--- src/rtl/ecg_acc_pkg.sv ---
// ecg_acc_pkg: shared FSM states and row/accumulator constants
package ecg_acc_pkg;
  localparam int PIPE_LAT    = 3;
  localparam int ACC_W       = 16;
  localparam int MAX_LEN     = 64;
  localparam int LEN_W       = 7;
  localparam int PASS_W      = 5;
  localparam int OFIFO_DEPTH = 4;
  typedef enum logic [2:0] {IDLE, WLOAD, WPULSE, STREAM, DRAIN, FIN} state_t;
endpackage

--- src/rtl/pe_row_seq_ctrl_if.sv ---
// pe_row_seq_ctrl_if: config, weight-load, slide-stream and result handshakes of one PE row
interface pe_row_seq_ctrl_if;
  import ecg_acc_pkg::*;
  logic              cfg_valid;
  logic              cfg_ready;
  logic [LEN_W-1:0]  cfg_out_len;
  logic [PASS_W-1:0] cfg_pass_num;
  logic              wload_req;
  logic              wload_ack;
  logic              new_weight_val;
  logic              din_valid;
  logic              din_ready;
  logic              slide_en;
  logic [7:0]        row_result;
  logic [ACC_W-1:0]  acc_data;
  logic              acc_valid;
  logic              acc_ready;
  logic              busy;
  logic              done;
  modport master (
    input  cfg_valid, cfg_out_len, cfg_pass_num, wload_ack, din_valid, row_result, acc_ready,
    output cfg_ready, wload_req, new_weight_val, din_ready, slide_en, acc_data, acc_valid, busy, done
  );
  modport slave (
    output cfg_valid, cfg_out_len, cfg_pass_num, wload_ack, din_valid, row_result, acc_ready,
    input  cfg_ready, wload_req, new_weight_val, din_ready, slide_en, acc_data, acc_valid, busy, done
  );
endinterface

--- src/rtl/pe_row_out_fifo.sv ---
// pe_row_out_fifo: synchronous result FIFO exposing its free-entry count for issue credits
module pe_row_out_fifo #(
  parameter int W     = 16,
  parameter int DEPTH = 4
) (
  input  logic                       clk,
  input  logic                       rst,
  input  logic                       push,
  input  logic [W-1:0]               din,
  input  logic                       pop,
  output logic [W-1:0]               dout,
  output logic                       empty,
  output logic [$clog2(DEPTH+1)-1:0] free
);
  localparam int AW = DEPTH > 1 ? $clog2(DEPTH) : 1;
  localparam int FW = $clog2(DEPTH + 1);
  logic [W-1:0]  mem [DEPTH];
  logic [AW-1:0] rd, wr;
  logic [FW-1:0] cnt;
  logic          do_push, do_pop;
  // guarded push/pop and status flags
  always_comb begin
    do_pop  = pop & (cnt != '0);
    do_push = push & ((cnt != FW'(DEPTH)) | do_pop);
    dout    = mem[rd];
    empty   = cnt == '0;
    free    = FW'(DEPTH) - cnt;
  end
  // pointer and occupancy update
  always_ff @(posedge clk or posedge rst) begin
    if (rst) begin
      rd  <= '0;
      wr  <= '0;
      cnt <= '0;
    end else begin
      if (do_push) wr <= wr == AW'(DEPTH - 1) ? '0 : wr + 1'b1;
      if (do_pop) rd <= rd == AW'(DEPTH - 1) ? '0 : rd + 1'b1;
      cnt <= cnt + FW'(do_push) - FW'(do_pop);
    end
  end
  // storage write
  always_ff @(posedge clk) begin
    if (do_push) mem[wr] <= din;
  end
endmodule

--- src/rtl/pe_row_seq_ctrl.sv ---
// pe_row_seq_ctrl: pass/window sequencer and psum accumulator for one 16-PE row
module pe_row_seq_ctrl #(
  parameter int PIPE_LAT    = ecg_acc_pkg::PIPE_LAT,
  parameter int MAX_LEN     = ecg_acc_pkg::MAX_LEN,
  parameter int OFIFO_DEPTH = ecg_acc_pkg::OFIFO_DEPTH
) (
  input logic               clk,
  input logic               rst,
  pe_row_seq_ctrl_if.master bus
);
  import ecg_acc_pkg::*;
  localparam int IW = $clog2(MAX_LEN);
  localparam int FW = $clog2(OFIFO_DEPTH + 1);
  localparam int CW = $clog2(PIPE_LAT + OFIFO_DEPTH + 1);
  state_t                  state, nxt;
  logic [LEN_W-1:0]        len_q, issue_idx, cfg_len;
  logic [PASS_W-1:0]       pass_q, pass_idx;
  logic [PIPE_LAT-1:0]     tv;
  logic [IW-1:0]           ti [PIPE_LAT];
  logic signed [ACC_W-1:0] psum [MAX_LEN];
  logic signed [ACC_W-1:0] r, acc_sum;
  logic [ACC_W-1:0]        fifo_dout;
  logic [FW-1:0]           free;
  logic [CW-1:0]           tag_cnt;
  logic [IW-1:0]           tail_i;
  logic                    f_empty, first, last, tail_v, credit_ok;
  // datapath decode: clamp, pipe tail, accumulate value and last-pass credit check
  always_comb begin
    cfg_len   = bus.cfg_out_len > LEN_W'(MAX_LEN) ? LEN_W'(MAX_LEN) : bus.cfg_out_len;
    tail_v    = tv[PIPE_LAT-1];
    tail_i    = ti[PIPE_LAT-1];
    first     = pass_idx == '0;
    last      = pass_idx == pass_q - 1'b1;
    r         = {{(ACC_W - 8){bus.row_result[7]}}, bus.row_result};
    acc_sum   = first ? r : psum[tail_i] + r;
    tag_cnt   = CW'($countones(tv));
    credit_ok = !last | (CW'(free) > tag_cnt);
  end
  // state register
  always_ff @(posedge clk or posedge rst) begin
    if (rst) state <= IDLE;
    else state <= nxt;
  end
  // next-state logic
  always_comb begin
    nxt = state;
    unique case (state)
      IDLE:    if (bus.cfg_valid) nxt = (cfg_len == '0 || bus.cfg_pass_num == '0) ? FIN : WLOAD;
      WLOAD:   if (bus.wload_ack) nxt = WPULSE;
      WPULSE:  nxt = STREAM;
      STREAM:  if (issue_idx == len_q) nxt = DRAIN;
      DRAIN:   if (tv == '0) nxt = last ? FIN : WLOAD;
      FIN:     if (f_empty) nxt = IDLE;
      default: nxt = IDLE;
    endcase
  end
  // handshake outputs decoded from state
  always_comb begin
    bus.cfg_ready      = state == IDLE;
    bus.busy           = state != IDLE;
    bus.wload_req      = state == WLOAD;
    bus.new_weight_val = state == WPULSE;
    bus.din_ready      = state == STREAM && issue_idx < len_q && credit_ok;
    bus.slide_en       = bus.din_valid & bus.din_ready;
    bus.done           = state == FIN && f_empty;
    bus.acc_valid      = !f_empty;
    bus.acc_data       = f_empty ? '0 : fifo_dout;
  end
  // config latch, pass/window counters and index tag pipe
  always_ff @(posedge clk or posedge rst) begin
    if (rst) begin
      len_q     <= '0;
      pass_q    <= '0;
      pass_idx  <= '0;
      issue_idx <= '0;
      tv        <= '0;
      for (int k = 0; k < PIPE_LAT; k++) ti[k] <= '0;
    end else begin
      if (state == IDLE && bus.cfg_valid) begin
        len_q    <= cfg_len;
        pass_q   <= bus.cfg_pass_num;
        pass_idx <= '0;
      end
      if (state == DRAIN && tv == '0 && !last) pass_idx <= pass_idx + 1'b1;
      if (state == WPULSE) issue_idx <= '0;
      else if (bus.slide_en) issue_idx <= issue_idx + 1'b1;
      tv    <= {tv[PIPE_LAT-2:0], bus.slide_en};
      ti[0] <= issue_idx[IW-1:0];
      for (int k = 1; k < PIPE_LAT; k++) ti[k] <= ti[k-1];
    end
  end
  // partial sums: overwrite on the first pass, accumulate on middle passes
  always_ff @(posedge clk) begin
    if (tail_v && !last) psum[tail_i] <= acc_sum;
  end
  pe_row_out_fifo #(.W(ACC_W), .DEPTH(OFIFO_DEPTH)) u_fifo (
    .clk  (clk),
    .rst  (rst),
    .push (tail_v & last),
    .din  (acc_sum),
    .pop  (bus.acc_valid & bus.acc_ready),
    .dout (fifo_dout),
    .empty(f_empty),
    .free (free)
  );
endmodule

--- src/flat_wrapper.sv ---
// flat-port wrapper written by rule: the top's interface ports become plain ports
module pe_row_seq_ctrl_flat import ecg_acc_pkg::*;
#(
  parameter int PIPE_LAT    = ecg_acc_pkg::PIPE_LAT,
  parameter int MAX_LEN     = ecg_acc_pkg::MAX_LEN,
  parameter int OFIFO_DEPTH = ecg_acc_pkg::OFIFO_DEPTH
)
  (clk, rst, bus_cfg_valid, bus_cfg_out_len, bus_cfg_pass_num, bus_wload_ack, bus_din_valid, bus_row_result, bus_acc_ready, bus_cfg_ready, bus_wload_req, bus_new_weight_val, bus_din_ready, bus_slide_en, bus_acc_data, bus_acc_valid, bus_busy, bus_done);
  pe_row_seq_ctrl_if bus_i ();
  input logic clk;
  input logic rst;
  input wire logic [$bits(bus_i.cfg_valid)-1:0] bus_cfg_valid;
  input wire logic [$bits(bus_i.cfg_out_len)-1:0] bus_cfg_out_len;
  input wire logic [$bits(bus_i.cfg_pass_num)-1:0] bus_cfg_pass_num;
  input wire logic [$bits(bus_i.wload_ack)-1:0] bus_wload_ack;
  input wire logic [$bits(bus_i.din_valid)-1:0] bus_din_valid;
  input wire logic [$bits(bus_i.row_result)-1:0] bus_row_result;
  input wire logic [$bits(bus_i.acc_ready)-1:0] bus_acc_ready;
  output wire logic [$bits(bus_i.cfg_ready)-1:0] bus_cfg_ready;
  output wire logic [$bits(bus_i.wload_req)-1:0] bus_wload_req;
  output wire logic [$bits(bus_i.new_weight_val)-1:0] bus_new_weight_val;
  output wire logic [$bits(bus_i.din_ready)-1:0] bus_din_ready;
  output wire logic [$bits(bus_i.slide_en)-1:0] bus_slide_en;
  output wire logic [$bits(bus_i.acc_data)-1:0] bus_acc_data;
  output wire logic [$bits(bus_i.acc_valid)-1:0] bus_acc_valid;
  output wire logic [$bits(bus_i.busy)-1:0] bus_busy;
  output wire logic [$bits(bus_i.done)-1:0] bus_done;
  assign bus_i.cfg_valid = bus_cfg_valid;
  assign bus_i.cfg_out_len = bus_cfg_out_len;
  assign bus_i.cfg_pass_num = bus_cfg_pass_num;
  assign bus_i.wload_ack = bus_wload_ack;
  assign bus_i.din_valid = bus_din_valid;
  assign bus_i.row_result = bus_row_result;
  assign bus_i.acc_ready = bus_acc_ready;
  assign bus_cfg_ready = bus_i.cfg_ready;
  assign bus_wload_req = bus_i.wload_req;
  assign bus_new_weight_val = bus_i.new_weight_val;
  assign bus_din_ready = bus_i.din_ready;
  assign bus_slide_en = bus_i.slide_en;
  assign bus_acc_data = bus_i.acc_data;
  assign bus_acc_valid = bus_i.acc_valid;
  assign bus_busy = bus_i.busy;
  assign bus_done = bus_i.done;
  pe_row_seq_ctrl #(.PIPE_LAT(PIPE_LAT), .MAX_LEN(MAX_LEN), .OFIFO_DEPTH(OFIFO_DEPTH)) u_core (.clk(clk), .rst(rst), .bus(bus_i));
endmodule
--- config.mk ---
export PLATFORM = asap7
export DESIGN_NAME = pe_row_seq_ctrl_flat
export DESIGN_NICKNAME = d
export VERILOG_FILES = /design/src/rtl/ecg_acc_pkg.sv /design/src/rtl/pe_row_seq_ctrl_if.sv /design/src/rtl/pe_row_out_fifo.sv /design/src/rtl/pe_row_seq_ctrl.sv /design/src/flat_wrapper.sv
export SDC_FILE = /design/constraint.sdc
export NUM_CORES = 1
export LEC_CHECK = 0
export ABC_AREA = 1
export BUFFER_PORTS_ARGS = -buffer_cell BUFx2_ASAP7_75t_R
export CAP_MARGIN = 20
export CORE_UTILIZATION = 55
export CORNER = BC
export DETAILED_ROUTE_END_ITERATION = 16
export GPL_TIMING_DRIVEN = 0
export PLACE_DENSITY = 0.83
export SETUP_SLACK_MARGIN = 5.0
export SYNTH_ARGS = -nofsm -noshare
export SYNTH_HDL_FRONTEND = slang
export SYNTH_HIERARCHICAL = 1
export SYNTH_MINIMUM_KEEP_SIZE = 0
export SYNTH_SLANG_ARGS = --single-unit
--- constraint.sdc ---
# times in ps, capacitances in fF
create_clock -name clk -period 1100 [get_ports clk]
set_clock_uncertainty 20 [all_clocks]
set_input_delay 55 -clock clk [delete_from_list [all_inputs] [get_ports clk]]
set_output_delay 55 -clock clk [all_outputs]
set_load 2 [all_outputs]
--- asap7_excerpts/config.mk ---
# Excerpt of asap7/config.mk
# The design's config.mk overrides what is set with ?=.
export DONT_USE_CELLS          = *x1p*_ASAP7* *xp*_ASAP7*
export DONT_USE_CELLS          += SDF* ICG*
export IO_PLACER_H             ?= M4
export IO_PLACER_V             ?= M5
export MIN_ROUTING_LAYER       ?= M2
export MIN_CLK_ROUTING_LAYER   ?= M4
export MAX_ROUTING_LAYER       ?= M7
--- asap7_excerpts/tech.lef ---
# Excerpt of asap7/lef/asap7_tech_1x_201209.lef
LAYER M1
  TYPE ROUTING ;
  DIRECTION VERTICAL ;
  PITCH 0.036 ;
  WIDTH 0.018 ;
END M1
LAYER M2
  TYPE ROUTING ;
  DIRECTION HORIZONTAL ;
  WIDTH 0.018 ;
  PITCH 0.045 0.036 ;
END M2
LAYER M3
  TYPE ROUTING ;
  DIRECTION VERTICAL ;
  PITCH 0.036 ;
  WIDTH 0.018 ;
END M3
LAYER M4
  TYPE ROUTING ;
  DIRECTION HORIZONTAL ;
  PITCH 0.048 ;
  WIDTH 0.024 ;
END M4
LAYER M5
  TYPE ROUTING ;
  DIRECTION VERTICAL ;
  PITCH 0.048 ;
  WIDTH 0.024 ;
END M5
LAYER M6
  TYPE ROUTING ;
  DIRECTION HORIZONTAL ;
  PITCH 0.064 ;
  WIDTH 0.032 ;
END M6
LAYER M7
  TYPE ROUTING ;
  DIRECTION VERTICAL ;
  PITCH 0.064 ;
  WIDTH 0.032 ;
  TYPE ROUTING ;
  DIRECTION VERTICAL ;
END M7
# Excerpt of asap7/lef/asap7sc7p5t_28_R_1x_220121a.lef
SITE asap7sc7p5t
  CLASS CORE ;
  SIZE 0.054 BY 0.270 ;
END asap7sc7p5t
--- asap7_excerpts/setRC.tcl ---
# Excerpt of asap7/setRC.tcl
# kohm/um and fF/um, for estimates until the routed wires are extracted.
set_layer_rc -layer M2 -resistance 4.62311E-02 -capacitance 1.84542E-01
set_layer_rc -layer M3 -resistance 3.63251E-02 -capacitance 1.53955E-01
set_layer_rc -layer M4 -resistance 2.03083E-02 -capacitance 1.89434E-01
set_layer_rc -layer M5 -resistance 1.93005E-02 -capacitance 1.71593E-01
set_layer_rc -layer M6 -resistance 1.18619E-02 -capacitance 1.76146E-01
set_layer_rc -layer M7 -resistance 1.25311E-02 -capacitance 1.47030E-01
set_wire_rc -signal -resistance 3.23151E-02 -capacitance 1.73323E-01
set_wire_rc -clock -resistance 5.13971E-02 -capacitance 1.44549E-01
--- asap7_excerpts/cells.lib ---
/* Excerpt of the cell library that the flow read, with its values unchanged. Cells: for some kinds
   of gate, the type with the most instances after synthesis of the first run. Some cells of the
   worst setup path after synthesis of the first run are included. Some of that path's arcs have
   their delay table, with only the index points near the path's slews and loads. Where several
   tables fit an arc's edges, the slowest sets its delay; tables that set no delay on this path are
   left out. All files have the units and conditions of the first. Other cells, attributes and
   tables are omitted. */
/* asap7/lib/NLDM/asap7sc7p5t_AO_RVT_FF_nldm_211120.lib.gz */
library (asap7sc7p5t_AO_RVT_FF_nldm_211120) {
  delay_model : table_lookup;
  capacitive_load_unit (1,ff);
  leakage_power_unit : "1pW";
  time_unit : "1ps";
  voltage_unit : "1V";
  input_threshold_pct_fall : 50;
  input_threshold_pct_rise : 50;
  nom_temperature : 0;
  nom_voltage : 0.77;
  output_threshold_pct_fall : 50;
  output_threshold_pct_rise : 50;
  slew_lower_threshold_pct_fall : 10;
  slew_lower_threshold_pct_rise : 10;
  slew_upper_threshold_pct_fall : 90;
  slew_upper_threshold_pct_rise : 90;
  operating_conditions (PVT_0P77V_0C) {
    process : 1;
    temperature : 0;
    voltage : 0.77;
  }
  lu_table_template (delay_template_7x7_x1) {
    variable_1 : input_net_transition;
    variable_2 : total_output_net_capacitance;
  }
  cell (AOI21x1_ASAP7_75t_R) {
    area : 0.11664;
    leakage_power () {
      value : 80.7926;
    }
    pin (Y) {
      direction : output;
      function : "(!A1 * !B) + (!A2 * !B)";
      max_capacitance : 23.04;
      timing () {
        related_pin : "A1";
        timing_sense : negative_unate;
        timing_type : combinational;
        cell_rise (delay_template_7x7_x1) {
          index_1 ("10, 20");
          index_2 ("2.88, 5.76");
          values ( \
            "13.8955, 21.3279", \
            "16.1288, 23.6446" \
          );
        }
      }
    }
    pin (A1) {
      direction : input;
      capacitance : 1.23979;
      rise_capacitance : 1.22328;
      fall_capacitance : 1.23979;
    }
    pin (A2) {
      direction : input;
      capacitance : 1.08977;
      rise_capacitance : 1.08884;
      fall_capacitance : 1.08977;
    }
    pin (B) {
      direction : input;
      capacitance : 1.24162;
      rise_capacitance : 1.24162;
      fall_capacitance : 1.23913;
    }
  }
}
/* asap7/lib/NLDM/asap7sc7p5t_INVBUF_RVT_FF_nldm_220122.lib.gz */
library (asap7sc7p5t_INVBUF_RVT_FF_nldm_211120) {
  lu_table_template (delay_template_7x7_x1) {
    variable_1 : input_net_transition;
    variable_2 : total_output_net_capacitance;
  }
  cell (INVx1_ASAP7_75t_R) {
    area : 0.04374;
    pin (Y) {
      direction : output;
      function : "!A";
      max_capacitance : 46.08;
      timing () {
        related_pin : "A";
        timing_sense : negative_unate;
        timing_type : combinational;
        cell_rise (delay_template_7x7_x1) {
          index_1 ("5, 10, 20");
          index_2 ("0.72, 1.44");
          values ( \
            "5.14806, 7.10554", \
            "6.61307, 8.77241", \
            "8.68634, 11.5546" \
          );
        }
      }
    }
    pin (A) {
      direction : input;
      capacitance : 0.683716;
      rise_capacitance : 0.683678;
      fall_capacitance : 0.683716;
    }
  }
}
/* asap7/lib/NLDM/asap7sc7p5t_OA_RVT_FF_nldm_211120.lib.gz */
library (asap7sc7p5t_OA_RVT_FF_nldm_211120) {
  lu_table_template (delay_template_7x7_x1) {
    variable_1 : input_net_transition;
    variable_2 : total_output_net_capacitance;
  }
  cell (OAI21x1_ASAP7_75t_R) {
    area : 0.11664;
    leakage_power () {
      value : 91.5746;
    }
    pin (Y) {
      direction : output;
      function : "(!A1 * !A2) + (!B)";
      max_capacitance : 46.08;
      timing () {
        related_pin : "B";
        timing_sense : negative_unate;
        timing_type : combinational;
        when : "(!A1 * A2)";
        cell_rise (delay_template_7x7_x1) {
          index_1 ("5, 10, 20");
          index_2 ("0.72, 1.44");
          values ( \
            "4.5153, 5.54415", \
            "5.77036, 7.0775", \
            "7.50921, 9.28714" \
          );
        }
      }
    }
    pin (A1) {
      direction : input;
      capacitance : 1.23921;
      rise_capacitance : 1.23921;
      fall_capacitance : 1.22492;
    }
    pin (A2) {
      direction : input;
      capacitance : 1.07892;
      rise_capacitance : 1.07761;
      fall_capacitance : 1.07892;
    }
    pin (B) {
      direction : input;
      capacitance : 1.37889;
      rise_capacitance : 1.37827;
      fall_capacitance : 1.37889;
    }
  }
}
/* asap7/lib/NLDM/asap7sc7p5t_SIMPLE_RVT_FF_nldm_211120.lib.gz */
library (asap7sc7p5t_SIMPLE_RVT_FF_nldm_250407) {
  lu_table_template (delay_template_7x7) {
    variable_1 : input_net_transition;
    variable_2 : total_output_net_capacitance;
  }
  cell (AND2x2_ASAP7_75t_R) {
    area : 0.08748;
    cell_leakage_power : 91.3895;
    leakage_power () {
      value : 91.3895;
    }
    pin (Y) {
      direction : output;
      function : "(A * B)";
      max_capacitance : 92.16;
    }
    pin (A) {
      direction : input;
      capacitance : 0.565527;
      rise_capacitance : 0.565527;
      fall_capacitance : 0.554236;
    }
    pin (B) {
      direction : input;
      capacitance : 0.577011;
      rise_capacitance : 0.576139;
      fall_capacitance : 0.577011;
    }
  }
  cell (NAND3x1_ASAP7_75t_R) {
    area : 0.16038;
    pin (Y) {
      direction : output;
      function : "(!A) + (!B) + (!C)";
      max_capacitance : 46.08;
      timing () {
        related_pin : "A";
        timing_sense : negative_unate;
        timing_type : combinational;
        cell_fall (delay_template_7x7) {
          index_1 ("10, 20, 40");
          index_2 ("0.72, 1.44");
          values ( \
            "6.50091, 8.26124", \
            "7.79301, 10.0802", \
            "9.18388, 12.2122" \
          );
        }
      }
    }
    pin (A) {
      direction : input;
      capacitance : 1.42068;
      rise_capacitance : 1.41627;
      fall_capacitance : 1.42068;
    }
    pin (B) {
      direction : input;
      capacitance : 1.38196;
      rise_capacitance : 1.38196;
      fall_capacitance : 1.33708;
    }
    pin (C) {
      direction : input;
      capacitance : 1.33341;
      rise_capacitance : 1.33341;
      fall_capacitance : 1.28371;
    }
  }
  cell (NOR2x1_ASAP7_75t_R) {
    area : 0.08748;
    cell_leakage_power : 45.8729;
    leakage_power () {
      value : 45.8729;
    }
    pin (Y) {
      direction : output;
      function : "(!A * !B)";
      max_capacitance : 46.08;
      timing () {
        related_pin : "A";
        timing_sense : negative_unate;
        timing_type : combinational;
        cell_fall (delay_template_7x7) {
          index_1 ("10, 20");
          index_2 ("1.44, 2.88, 5.76");
          values ( \
            "10.2766, 13.7406, 20.5226", \
            "13.0528, 16.8839, 23.7075" \
          );
        }
      }
    }
    pin (A) {
      direction : input;
      capacitance : 1.08944;
      rise_capacitance : 1.05275;
      fall_capacitance : 1.08944;
    }
    pin (B) {
      direction : input;
      capacitance : 1.10419;
      rise_capacitance : 1.10419;
      fall_capacitance : 1.10223;
    }
  }
}
/* asap7/lib/NLDM/asap7sc7p5t_SEQ_RVT_FF_nldm_220123.lib */
library (asap7sc7p5t_SEQ_RVT_FF_nldm_220123) {
  cell (DFFHQNx1_ASAP7_75t_R) {
    area : 0.2916;
    leakage_power () {
      value : 150.698;
    }
    pin (QN) {
      direction : output;
      function : "IQN";
      max_capacitance : 46.08;
    }
    pin (CLK) {
      direction : input;
      capacitance : 0.52201;
      rise_capacitance : 0.517449;
      fall_capacitance : 0.52201;
    }
    pin (D) {
      direction : input;
      capacitance : 0.62135;
      rise_capacitance : 0.62135;
      fall_capacitance : 0.619256;
    }
    ff (IQN,IQNN) {
      clocked_on : "CLK";
      next_state : "!D";
    }
  }
}
* Cells and area after synthesis of the first run, for the excerpt's cell types
** Cells by type
- NOR2x1 :: number 1144, area 100.077 µm²
- DFFHQNx1 :: number 1088, area 317.261 µm²
- AOI21x1 :: number 908, area 105.909 µm²
- AND2x2 :: number 742, area 64.910 µm²
- OAI21x1 :: number 627, area 73.133 µm²
- INVx1 :: number 413, area 18.065 µm²
- NAND3x1 :: number 45, area 7.217 µm²
- types not in the excerpt (40) :: number 1852, area 188.374 µm²
- total :: number 6819, area 874.946 µm²

* Worst setup path after synthesis of the first run, arc by arc
No wires, ideal clock.
** Launch
- Path type :: register to register
- Launch clock arrival :: 0.0 ps
** Arc by arc
- DFFASRHQNx1 :: timing arc CLK to QN, edge in and out rise to fall, input slew 0.0 ps, fanout 1, load 1.33 fF, arc delay 38.3 ps, arrival at the output 38.3 ps
- BUFx6f :: timing arc A to Y, edge in and out fall to fall, input slew 18.3 ps, fanout 8, load 14.98 fF, arc delay 21.7 ps, arrival at the output 60.0 ps
- BUFx12f :: timing arc A to Y, edge in and out fall to fall, input slew 16.3 ps, fanout 10, load 10.03 fF, arc delay 17.1 ps, arrival at the output 77.1 ps
- BUFx4f :: timing arc A to Y, edge in and out fall to fall, input slew 8.8 ps, fanout 10, load 10.51 fF, arc delay 19.4 ps, arrival at the output 96.5 ps
- BUFx3 :: timing arc A to Y, edge in and out fall to fall, input slew 16.3 ps, fanout 10, load 10.45 fF, arc delay 24.0 ps, arrival at the output 120.5 ps
- NAND2x1 :: timing arc A to Y, edge in and out fall to rise, input slew 20.4 ps, fanout 1, load 1.33 fF, arc delay 14.4 ps, arrival at the output 134.9 ps
- NAND3x1 :: timing arc C to Y, edge in and out rise to fall, input slew 16.0 ps, fanout 1, load 1.38 fF, arc delay 9.7 ps, arrival at the output 144.6 ps
- OAI21x1 :: timing arc B to Y, edge in and out fall to rise, input slew 15.7 ps, fanout 1, load 1.08 fF, arc delay 7.5 ps, arrival at the output 152.1 ps
- OAI21x1 :: timing arc A2 to Y, edge in and out rise to fall, input slew 12.6 ps, fanout 1, load 1.05 fF, arc delay 8.1 ps, arrival at the output 160.3 ps
- NAND2x1 :: timing arc A to Y, edge in and out fall to rise, input slew 13.4 ps, fanout 1, load 1.05 fF, arc delay 11.4 ps, arrival at the output 171.6 ps
- NOR2x1 :: timing arc A to Y, edge in and out rise to fall, input slew 12.9 ps, fanout 2, load 2.48 fF, arc delay 13.7 ps, arrival at the output 185.3 ps
- AOI21x1 :: timing arc A1 to Y, edge in and out fall to rise, input slew 17.5 ps, fanout 3, load 3.01 fF, arc delay 15.9 ps, arrival at the output 201.2 ps
- INVx1 :: timing arc A to Y, edge in and out rise to fall, input slew 23.6 ps, fanout 1, load 2.24 fF, arc delay 13.2 ps, arrival at the output 214.4 ps
- FAx1 :: timing arc B to CON, edge in and out fall to rise, input slew 16.3 ps, fanout 2, load 1.77 fF, arc delay 23.8 ps, arrival at the output 238.1 ps
- INVx1 :: timing arc A to Y, edge in and out rise to fall, input slew 36.0 ps, fanout 3, load 3.81 fF, arc delay 20.5 ps, arrival at the output 258.6 ps
- OAI21x1 :: timing arc A1 to Y, edge in and out fall to rise, input slew 26.1 ps, fanout 3, load 2.96 fF, arc delay 19.8 ps, arrival at the output 278.4 ps
- NAND3x1 :: timing arc A to Y, edge in and out rise to fall, input slew 26.4 ps, fanout 1, load 1.05 fF, arc delay 9.4 ps, arrival at the output 287.8 ps
- NAND2x1 :: timing arc A to Y, edge in and out fall to rise, input slew 13.7 ps, fanout 2, load 1.66 fF, arc delay 13.2 ps, arrival at the output 301.0 ps
- OR2x2 :: timing arc B to Y, edge in and out rise to rise, input slew 16.3 ps, fanout 1, load 1.09 fF, arc delay 16.2 ps, arrival at the output 317.2 ps
- AOI21x1 :: timing arc A2 to Y, edge in and out rise to fall, input slew 7.1 ps, fanout 2, load 1.67 fF, arc delay 8.4 ps, arrival at the output 325.6 ps
- BUFx4f :: timing arc A to Y, edge in and out fall to fall, input slew 14.7 ps, fanout 10, load 11.69 fF, arc delay 22.0 ps, arrival at the output 347.6 ps
- INVx1 :: timing arc A to Y, edge in and out fall to rise, input slew 17.9 ps, fanout 1, load 0.68 fF, arc delay 8.1 ps, arrival at the output 355.7 ps
- INVx1 :: timing arc A to Y, edge in and out rise to fall, input slew 9.4 ps, fanout 4, load 4.90 fF, arc delay 15.8 ps, arrival at the output 371.5 ps
- OAI21x1 :: timing arc A1 to Y, edge in and out fall to rise, input slew 25.5 ps, fanout 1, load 0.62 fF, arc delay 12.2 ps, arrival at the output 383.8 ps
** At the end point
- Data arrival time :: 383.8 ps
- Required time :: 1065.8 ps
- Slack :: 682.0 ps

==> results.toml, run 1 <==
[synthesis]
synth_area_um2 = 875
ys_ff_latch = 1143
ys_seq_area_frac = 0.386
synthArstFlopShare = 0.0481
synth_cell_types = 47
syn_avg_cell_area_um2 = 0.128
synthDominantCellAreaShare = 0.363
synth_warnings = 34
synthTopCellsByArea = "DFFHQNx1 36%, AOI21x1 12%, NOR2x1 11%"
synth_ff_type = "DFFHQNx1"
synthCells = 6819
yosysTopAreaCell = "DFFHQNx1"

[placement]
port_buffers = 48
gp_congestion = 0.733
dp_slack_ps = 578
dpl.hpwl_um = 21000

[final_layout]
drive_gt1_frac = 0.224
area_growth_pct = 5.67
fill_cells = 7797
num-nets-final = 7079
diodes = 0
postLayoutCoreUtil = 0.585

[sta]
slew_headroom = 0.651
finalHoldViolCount = 0
finalCritPeriodShare = 0.508
drv_slew = 0
fmax_mhz = 1790
fin_crit_ps = 558
hold_slack_ps = 5.76
max_slew.worst_pin.slew_ps = 112
rsz0062_at_grt = "no"
fin_ws_ps = 542
finalSetupViolCount = 0
fin_tns_setup_ps = 0

[cts]
h-tree-depth = 2
cts_max_path_buffers = 3
root_buffer = "BUFx8"
cts.sinks = 1143
post-cts-setup-buffers = 0
cts_buffers = 57
clk_pin_slew_ps = 17
tritoncts = "built"
clk-insertion-delay-late_ps = 93

[global_route]
grt_max_degree = 28
overflow = 0
grt_pass1_vias = 56400
grt_usage = 0.199
grt_first_pass_wirelength_um = 40000

[floorplan]
initial_core_util = 0.553
coreArea_mm2 = 0.00158
rows = 147
die_width_um = 41.9
dieArea_mm2 = 0.00175
ios = 50
die_y_um = 41.9

[route]
drt_first_pass_iters = 4
via_per_inst = 8.90
avgRoutedWirePerCell_um = 4.02
postRouteAntennaNets = 0
drt_first_iter_violations = 1378
drcViolationCount = 0
wirelength_um = 30000
vias = 66500

[critical_path]
slowest_delay_ps = 44
path_max_fanout = 10
critPathLaunchType = "flop"
arrival_ps = 611
path_class = "flop to flop"
cp-end-kind = "flop"
slowest_stage = "DFFASRHQNx1"
required_ps = 1152
path_cells = "BUFx6f -> BUFx12f -> BUFx4f -> BUFx4f -> NAND2x1 -> NAND3x1 -> OAI21x1 -> OAI21x1 -> NAND2x1 -> NOR2x1 -> AOI21x1 -> INVx1 -> FAx1 -> INVx1 -> OAI21x1 -> AO21x1 -> OR2x2 -> AOI21x1 -> BUFx3 -> BUFx3 -> AOI21x1"

[power_and_ir_drop]
p_leak_nw = 634
power.switching_mw = 3.62
total_power_mw = 7.30
vdd_drop_max_mv = 3.75
p_seq_frac = 0.242
clkPwrFrac = 0.173
pwr-share-comb = 0.585
swShare = 0.495
powerDensity_mw_per_mm2 = 7900
p_int_mw = 3.68

[worst_hold_path]
hold_path.class = "input port to flop"

[status]
outcome = "complete, no violations"

[flow_run]
maxCapViolations = 0
cell families after synthesis:
logic type               Yosys count  synth area share
AO/OA/AOI/OAI                   2204             0.275
XOR/XNOR                          32           0.00588
adder cells (fa/ha/maj)            2          0.000467
buffers and inverters            963            0.0796
flip-flops                      1143             0.386
other                              2          0.000100
AND/OR/NAND/NOR                 2473             0.253
registers in the layout, summed over array words and instances, names as in the netlist:
signal	flops
u_core/u_fifo/mem	64
u_core/u_fifo/wr	2
u_core/pass_q	5
u_core/pass_idx	5
u_core/state	3
u_core/u_fifo/rd	2
u_core/tv	3
u_core/ti	12
u_core/psum	1024
u_core/len_q	7
u_core/issue_idx	7
u_core/u_fifo/cnt	3
u_core/tail_i	6
repair_timing:
item                                   4_1_cts  5_1_grt
gates resized for setup                      0        0
hold buffers                                70        0
endpoints found under the hold margin       84        0
metrics by stage:
stage               area (µm²)  instances
floorplan                  877       6872
global placement           891       7288
detailed placement         892       7290
global route               925       7468
finish                     925       7468
CTS                        925       7468
power by group through the flow:
| stage | sequential [mW] | clock, mW | combinational [mW] |
|---|---|---|---|
| after floorplan | 1.82 | 0 | 3.26 |
| after global placement | 1.82 | 0 | 4.09 |
| after detailed placement | 1.82 | 0 | 4.12 |
| after CTS | 1.77 | 1.25 | 4.14 |
| after global routing | 1.77 | 1.29 | 4.30 |
| final | 1.77 | 1.27 | 4.27 |
metal layers:
layer	wire length (µm)	up-vias	GRT usage
M1	-	22400	-
M2	7980	35800	0.385
M3	13300	6944	0.379
M4	6130	1170	0.122
M5	2220	115	0.0895
M6	155	37	0.00261
M7	195	-	0.0106
critical path: cells and delay by family, from the launching register on:
family / cells / cell delay (ps)
compound gates: 7 / 108
fa+ha+maj: 1 / 27
simple gates: 5 / 92
buf+inv: 8 / 194
flops: 1 / 44
Yosys cell counts, types with 2 or more instances:
library cell / n
AO21x1: 606
BUFx4f: 45
NOR2x2: 3
AND5x1: 2
OR5x1: 2
OR2x2: 3
NOR3x1: 2
AOI21x1: 908
OR4x1: 33
BUFx12f: 12
NAND2x1: 377
AND4x1: 7
BUFx8: 4
AO32x1: 4
BUFx5: 16
AND3x1: 102
OR3x1: 2
OA22x2: 2
NOR2x1: 1144
BUFx2: 295
BUFx3: 105
INVx2: 2
OAI22x1: 15
BUFx6f: 57
OA211x2: 8
OA21x2: 11
DFFASRHQNx1: 55
TIEHIx1: 2
INVx1: 413
XNOR2x2: 3
AO22x1: 14
NAND3x1: 45
BUFx4: 12
AOI22x1: 6
OAI21x1: 627
DFFHQNx1: 1088
FAx1: 2
AND2x2: 742
XOR2x2: 28
NAND2x2: 8
worst paths after layout:
kind,start,end,slack (ps),depth (start not counted)
max reg2reg,u_core/tail_i[0],u_core/psum[26][8],542,21
max,u_core/tail_i[0],u_core/psum[26][8],542,21
min,bus_row_result[0],u_core/psum[21][0],6,4
max in group asynchronous,rst,u_core/tail_i[4],972,9
min reg2reg,u_core/ti[12],u_core/ti[6],7,1
min in group asynchronous,rst,u_core/state[2],17,7
cell type report:
| class | count | area [µm²] | share of cell area |
|---|---|---|---|
| Tap cell | 368 | 10.7 | 0.0116 |
| Inverter | 417 | 18.5 | 0.0200 |
| Timing Repair Buffer | 120 | 9.13 | 0.00987 |
| Clock inverter | 23 | 2.46 | 0.00267 |
| Clock buffer | 85 | 25.0 | 0.0270 |
| Multi-Input combinational cell | 4711 | 467 | 0.505 |
| Sequential cell | 1143 | 338 | 0.366 |
| Buffer | 546 | 51.2 | 0.0554 |
| Tie cell | 55 | 2.41 | 0.00260 |
cell usage in the layout (no fill, tap or decap), drive strengths merged, types with 2 or more instances in the layout:
| master | n |
|---|---|
| TIEHI | 55 |
| AND3 | 102 |
| AOI21 | 908 |
| AND2 | 743 |
| AND5 | 2 |
| OR3 | 2 |
| FA | 2 |
| OA22 | 2 |
| XNOR2 | 3 |
| OAI22 | 15 |
| BUF | 751 |
| NOR2 | 1147 |
| OA211 | 8 |
| NAND2 | 385 |
| OAI21 | 627 |
| OR5 | 2 |
| DFFHQN | 1088 |
| AO21 | 606 |
| AO22 | 14 |
| NOR3 | 2 |
| DFFASRHQN | 55 |
| NAND3 | 45 |
| AOI22 | 6 |
| OA21 | 11 |
| INV | 439 |
| AO32 | 4 |
| AND4 | 7 |
| OR4 | 33 |
| XOR2 | 29 |
| OR2 | 3 |
No activity file was read; power rests on OpenSTA's default activity.
==> run 2, diff against run 1 <==
==> constraint.sdc (replaced) <==
# times in ps, capacitances in fF
create_clock -name clk -period 545 [get_ports clk]
set_clock_uncertainty 20 [all_clocks]
set_input_delay 27.25 -clock clk [delete_from_list [all_inputs] [get_ports clk]]
set_output_delay 27.25 -clock clk [all_outputs]
set_load 2 [all_outputs]
==> run 2 against run 1 <==
Final cell count is 0.66% higher. Power grew 100%. Sequential cell count unchanged. Core utilization is 0.25 points higher. Critical path type unchanged. Critical endpoint is now u_core/psum[40][14]. Largest cell class unchanged.
==> results.toml, run 2 (same netlist as run 1, synthesis figures left out) <==
[status]
outcome = "complete, no violations"

[global_route]
grt_usage = 0.200
grt_first_pass_wirelength_um = 40200
overflow = 0
grt_pass1_vias = 56700
grt_max_degree = 28

[worst_hold_path]
hold_path.class = "input port to flop"

[final_layout]
largestRegisters = "u_core/psum x1024, u_core/u_fifo/mem x64, u_core/ti x12"
drive_gt1_frac = 0.230
final_common_cell = "NOR2x1"
fill_cells = 7747
num-nets-final = 7128
largest-register = "u_core/psum"
area_growth_pct = 6.13
diodes = 0
largest_reg_flops = 1024
final_cell_mix = "1144 x NOR2x1, 1088 x DFFHQNx1, 908 x AOI21x1"

[sta]
fin_tns_setup_ps = 0
fin_crit_ps = 543
finalCritPeriodShare = 0.996
slew_headroom = 0.657
drv_slew = 0
fmax_mhz = 1840
finalHoldViolCount = 0
rsz0062_at_grt = "no"
max_slew.worst_pin.slew_ps = 110
finalSetupViolCount = 0

[placement]
dpl.hpwl_um = 21000
gp_congestion = 0.733
port_buffers = 48

[critical_path]
path_class = "flop to flop"
path_cells = "BUFx6f -> BUFx12f -> BUFx4f -> NAND2x2 -> NAND3x1 -> OAI21x1 -> OAI21x1 -> NAND2x1 -> NOR2x1 -> AOI21x1 -> INVx1 -> FAx1 -> INVx1 -> BUFx3 -> NOR3x1 -> OAI21x1 -> NAND2x1 -> INVx1 -> NAND2x1 -> AOI21x1 -> BUFx4f -> BUFx6f -> AOI21x1"
slowest_delay_ps = 44
path_max_fanout = 19
cp-end-kind = "flop"
required_ps = 598
worst-r2r-setup-slack_ps = 2
critPathLaunchType = "flop"
slowest_stage = "DFFASRHQNx1"
arrival_ps = 596

[flow_run]
maxCapViolations = 0

[floorplan]
initial_core_util = 0.553
die_width_um = 41.9
coreArea_mm2 = 0.00158
rows = 147
dieArea_mm2 = 0.00175
die_y_um = 41.9
ios = 50

[power_and_ir_drop]
vdd_drop_max_mv = 7.59
total_power_mw = 14.8
p_leak_nw = 637
powerDensity_mw_per_mm2 = 15900

[route]
drcViolationCount = 0
drt_first_pass_iters = 4
wirelength_um = 30100
drt_first_iter_violations = 1403
postRouteAntennaNets = 0
via_per_inst = 8.92
vias = 67100
avgRoutedWirePerCell_um = 4.00

[cts]
cts.sinks = 1143
clk-insertion-delay-late_ps = 93
cts_buffers = 57
cts_max_path_buffers = 3
tritoncts = "built"
root_buffer = "BUFx8"
h-tree-depth = 2
clk_pin_slew_ps = 17
## run 2: cell types whose count changed in the layout (fill, tap and decap cells not counted), sizes merged
cell,before,now
BUF,751,800
## run 2: power by group
group          switching [mW]  internal (mW)
Combinational            5.97           2.68
Clock                    1.21           1.35
Sequential              0.135           3.43
## run 2: per-layer routing
metal,vias up,track usage,share of wire,routed length (µm)
M1,22500,-,-,-
M2,36000,0.387,0.27,8040
M3,7128,0.382,0.44,13400
M4,1239,0.122,0.20,6120
M5,99,0.0898,0.074,2220
M6,33,0.00261,0.0046,139
M7,-,0.0106,0.0062,187
## run 2: worst max-delay path, delay by kind of cell (launching register included)
family | cells | cell delay, ps
compound gates | 6 | 73
buf+inv | 9 | 183
simple gates | 7 | 110
fa+ha+maj | 1 | 27
flops | 1 | 44
## run 2: final timing paths
check	cells after the start	startpoint	end
max	23	u_core/tail_i[0]	u_core/psum[40][14]
min reg2reg	1	u_core/ti[12]	u_core/ti[6]
max reg2reg	23	u_core/tail_i[0]	u_core/psum[40][14]
min in group asynchronous	9	rst	u_core/state[2]
min	6	bus_row_result[2]	u_core/psum[12][2]
max in group asynchronous	11	rst	u_core/tail_i[4]
## run 2: timing repair
item | in CTS | in global routing
gates resized for setup | 0 | 10
endpoints found under the setup margin | 0 | 145
setup buffers | 0 | 2
hold endpoints to repair | 208 | 0
hold buffers | 123 | 0
## run 2: final cells by class
class	instances	area (µm²)	share of cell area
tie cells	55	2.41	0.00259
flip-flops and latches	1143	338	0.364
plain buffers	540	50.9	0.0548
well taps	368	10.7	0.0116
multi-input cells	4711	467	0.503
inverters	417	18.5	0.0199
clock buffers	85	25.0	0.0269
repair buffers	175	13.2	0.0142
clock inverters	23	2.46	0.00265
## run 2: through the flow
| step | cell area [µm²] | hold WS (ps) | setup WS [ps] | util | std cells |
|---|---|---|---|---|---|
| finish | 929 | 7.74 | 2.34 | 0.587 | 7517 |
| global route | 929 | 5.56 | 5.94 | 0.587 | 7517 |
| CTS | 928 | 0.0250 | 15.6 | 0.587 | 7521 |
| detailed placement | 892 | 11.2 | 22.9 | 0.564 | 7290 |
| global placement | 891 | 11.4 | 27.1 | 0.564 | 7288 |
| floorplan | 877 | 4.69 | 127 | - | 6872 |
==> run 3, diff against run 2 <==
--- a/config.mk
+++ b/config.mk
@@ -5,7 +5,6 @@
 export SDC_FILE = /design/constraint.sdc
 export NUM_CORES = 1
 export LEC_CHECK = 0
-export ABC_AREA = 1
 export BUFFER_PORTS_ARGS = -buffer_cell BUFx2_ASAP7_75t_R
 export CAP_MARGIN = 20
 export CORE_UTILIZATION = 55
==> run 3 against run 2 <==
The flow now finishes with violations (setup timing). Maximum frequency is 3.2% lower. Sequential cell count stayed put. Largest cell class unchanged. Via count grew 11%.
==> results.toml, run 3 <==
[critical_path]
r2r_start = "u_core/tail_i[0]"
startpoint = "u_core/tail_i[0]"
cp_common_cell = "BUFx12f"
path_class = "flop to flop"
path_max_fanout = 10
worst-r2r-setup-slack_ps = -16
cp-end-kind = "flop"
slowest_stage = "DFFASRHQNx1"
critPathLaunchType = "flop"
path_cells = "BUFx6f -> BUFx12f -> BUFx12f -> BUFx12f -> BUFx3 -> AND2x2 -> AO21x1 -> OAI22x1 -> OAI21x1 -> AND5x2 -> NAND3x1 -> AND4x2 -> AND5x2 -> AND4x1 -> AO21x2 -> BUFx6f -> BUFx12f -> OA31x2 -> XNOR2x2 -> AND3x1 -> AO21x2"
reg2reg_depth = 21
slowest_delay_ps = 47
required_ps = 605
r2r_end = "u_core/u_fifo/mem[1][15]"
arrival_ps = 621

[synthesis]
synthCells = 6508
synth_xor_area_frac = 0.00617
syn_avg_cell_area_um2 = 0.132
synth_most_common_cell = "NAND2x1"
synth-adder-area-share = 0.00139
yosysTopAreaCell = "DFFHQNx1"
synth_warnings = 34
ys_seq_area_frac = 0.394
synth_cell_types = 54
synth_area_um2 = 858
synth_comb_area_leader = "compound AO/OA/AOI/OAI gates"
synthSimpleGateAreaFrac = 0.243
ys_ff_latch = 1143
synthTopCellsByArea = "DFFHQNx1 37%, OA21x2 13%, NAND2x1 12%"
synthTopCellsByCount = "1170 x NAND2x1, 1123 x OA21x2, 1088 x DFFHQNx1, 632 x BUFx2, 357 x OR3x1"
synthArstFlopShare = 0.0481
synth_ff_type = "DFFHQNx1"
synthDominantCellAreaShare = 0.370
synth_compound_area_frac = 0.282

[sta]
fin_tns_setup_ps = -597
finalSetupViolCount = 154
rsz0062_at_grt = "yes"
fmax_mhz = 1780
fin_ws_ps = -15.6
finalHoldViolCount = 0
max_slew.worst_pin.slew_ps = 103
slew_headroom = 0.677
drv_slew = 0
finalCritPeriodShare = 1.03
fin_crit_ps = 561

[cts]
cts.sinks = 1143
clk-insertion-delay-late_ps = 93
clk_pin_slew_ps = 17
h-tree-depth = 2
root_buffer = "BUFx8"
cts_buffers = 56
cts_max_path_buffers = 3
tritoncts = "built"

[worst_hold_path]
min_path_cells = 1
hold_end = "u_core/ti[11]"
min_from = "u_core/ti[17]"
hold_path.class = "flop to flop"

[floorplan]
rows = 146
initial_core_util = 0.552
coreArea_mm2 = 0.00156
ios = 50
die_width_um = 41.5
dieArea_mm2 = 0.00172
die_y_um = 41.5

[final_layout]
finalNonFillerCells = 7328
largest_reg_flops = 1024
multi_input_area_um2 = 459
largest-register = "u_core/psum"
fill_cells = 7106
diodes = 0
largestRegisters = "u_core/psum x1024, u_core/u_fifo/mem x64, u_core/ti x12"
final_common_cell = "NAND2x1"
regArea_um2 = 338
final_cell_mix = "1165 x NAND2x1, 1123 x OA21x2, 1088 x DFFHQNx1"
num-nets-final = 6947
drive_gt1_frac = 0.446
area_growth_pct = 9.07

[global_route]
busiest_layer = "M2"
overflow = 0
grt_use_m2 = 0.425
grt_usage = 0.220
grtUsagem3 = 0.414
grt_pass1_vias = 59500
grt_first_pass_wirelength_um = 43400
grt_max_degree = 27
grt_use_m4 = 0.153

[route]
drt-m2-wl_um = 8260
via_per_inst = 10.1
vias = 74300
drt_first_pass_iters = 6
drcViolationCount = 0
wl_m3_um = 14600
avgRoutedWirePerCell_um = 4.55
drt_first_iter_violations = 2276
postRouteAntennaNets = 0
wirelength_um = 33300
wl_m4_um = 7770

[flow_run]
maxCapViolations = 0

[power_and_ir_drop]
power.switching_mw = 5.11
pwr-share-comb = 0.497
powerDensity_mw_per_mm2 = 12600
clkPwrFrac = 0.208
p_int_mw = 6.65
vdd_drop_max_mv = 7.52
p_seq_frac = 0.295
swShare = 0.435
p_leak_nw = 672

[placement]
dpl.hpwl_um = 22700
gp_congestion = 0.734
dp_slack_ps = -63.6
dp.cells = 6978
port_buffers = 49

[status]
outcome = "complete, but fails checks"
violations = "setup timing"
-- run 3: changes by cell type in the layout (fill, tap and decap cells not counted), sizes merged, moves of 544 or more --
cell   delta
OAI21   -584
AOI21   -867
NOR2   -1123
OA21   +1112
NAND2   +797
AND2    -544
-- run 3: critical path, delay by kind of cell (launching register included) --
kind,cells,cell delay (ps)
AOI/OAI and AO/OA,6,102
xor gates and xnor gates,1,32
buffers and inverters,7,133
DFF,1,47
and+or+nand+nor,7,166
-- run 3: routing by layer --
layer	part of all wire	vias to the layer above
M1	-	23500
M2	0.25	38800
M3	0.44	9903
M4	0.23	1765
M5	0.072	212
M6	0.0081	14
M7	0.0011	-
-- run 3: worst max path at each step --
| stage | depth (start not counted) | slack, ps | to |
|---|---|---|---|
| final | 21 | -16 | u_core/u_fifo/mem[1][15] |
| after global routing | 19 | -11 | u_core/u_fifo/mem[1][15] |
| after CTS | 18 | -1 | u_core/u_fifo/mem[1][15] |
| after detailed placement | 18 | -64 | u_core/u_fifo/mem[1][15] |
| after global placement | 18 | -63 | u_core/u_fifo/mem[1][15] |
| after floorplan | 19 | 60 | u_core/u_fifo/mem[1][15] |
-- run 3: cells by family (layout without fill, tap and decap cells) --
family	Yosys count	after routing
adder cells (fa/ha/maj)	8	8
XOR/XNOR	33	33
buffers and inverters	893	1292
AO/OA/AOI/OAI	2140	2140
other	2	55
AND/OR/NAND/NOR	2289	2291
flip-flops	1143	1143
-- run 3: metrics by stage --
step / util / hold slack [ps] / instance area, µm² / total power, mW
global route: 0.602 / 5.91 / 936 / 11.7
global placement: 0.562 / 11.2 / 875 / 8.47
floorplan: - / 4.69 / 861 / 7.23
detailed placement: 0.563 / 11.3 / 876 / 8.51
CTS: 0.589 / 0.148 / 916 / 11.0
finish: 0.602 / 6.19 / 936 / 11.8
-- run 3: power groups by stage --
stage,registers [mW],clock network (mW),logic (mW)
floorplan,3.56,0,3.67
global placement,3.58,0,4.89
detailed placement,3.58,0,4.93
CTS,3.48,2.40,5.12
global route,3.47,2.49,5.75
finish,3.47,2.45,5.84
-- run 3: repair_timing --
action	CTS	global route
cloned	0	12
setup buffers	25	95
hold endpoints to repair	186	0
hold buffers	117	0
endpoints found under the setup margin	772	515
pin swaps	15	37
resized for setup	161	262
-- run 3: area by class of cell --
cell class | instances | area share
Inverter | 171 | 0.00810
Tap cell | 366 | 0.0114
Sequential cell | 1143 | 0.361
Clock inverter | 13 | 0.00188
Buffer | 722 | 0.0714
Timing Repair Buffer | 298 | 0.0273
Multi-Input combinational cell | 4472 | 0.491
Tie cell | 55 | 0.00257
Clock buffer | 88 | 0.0255
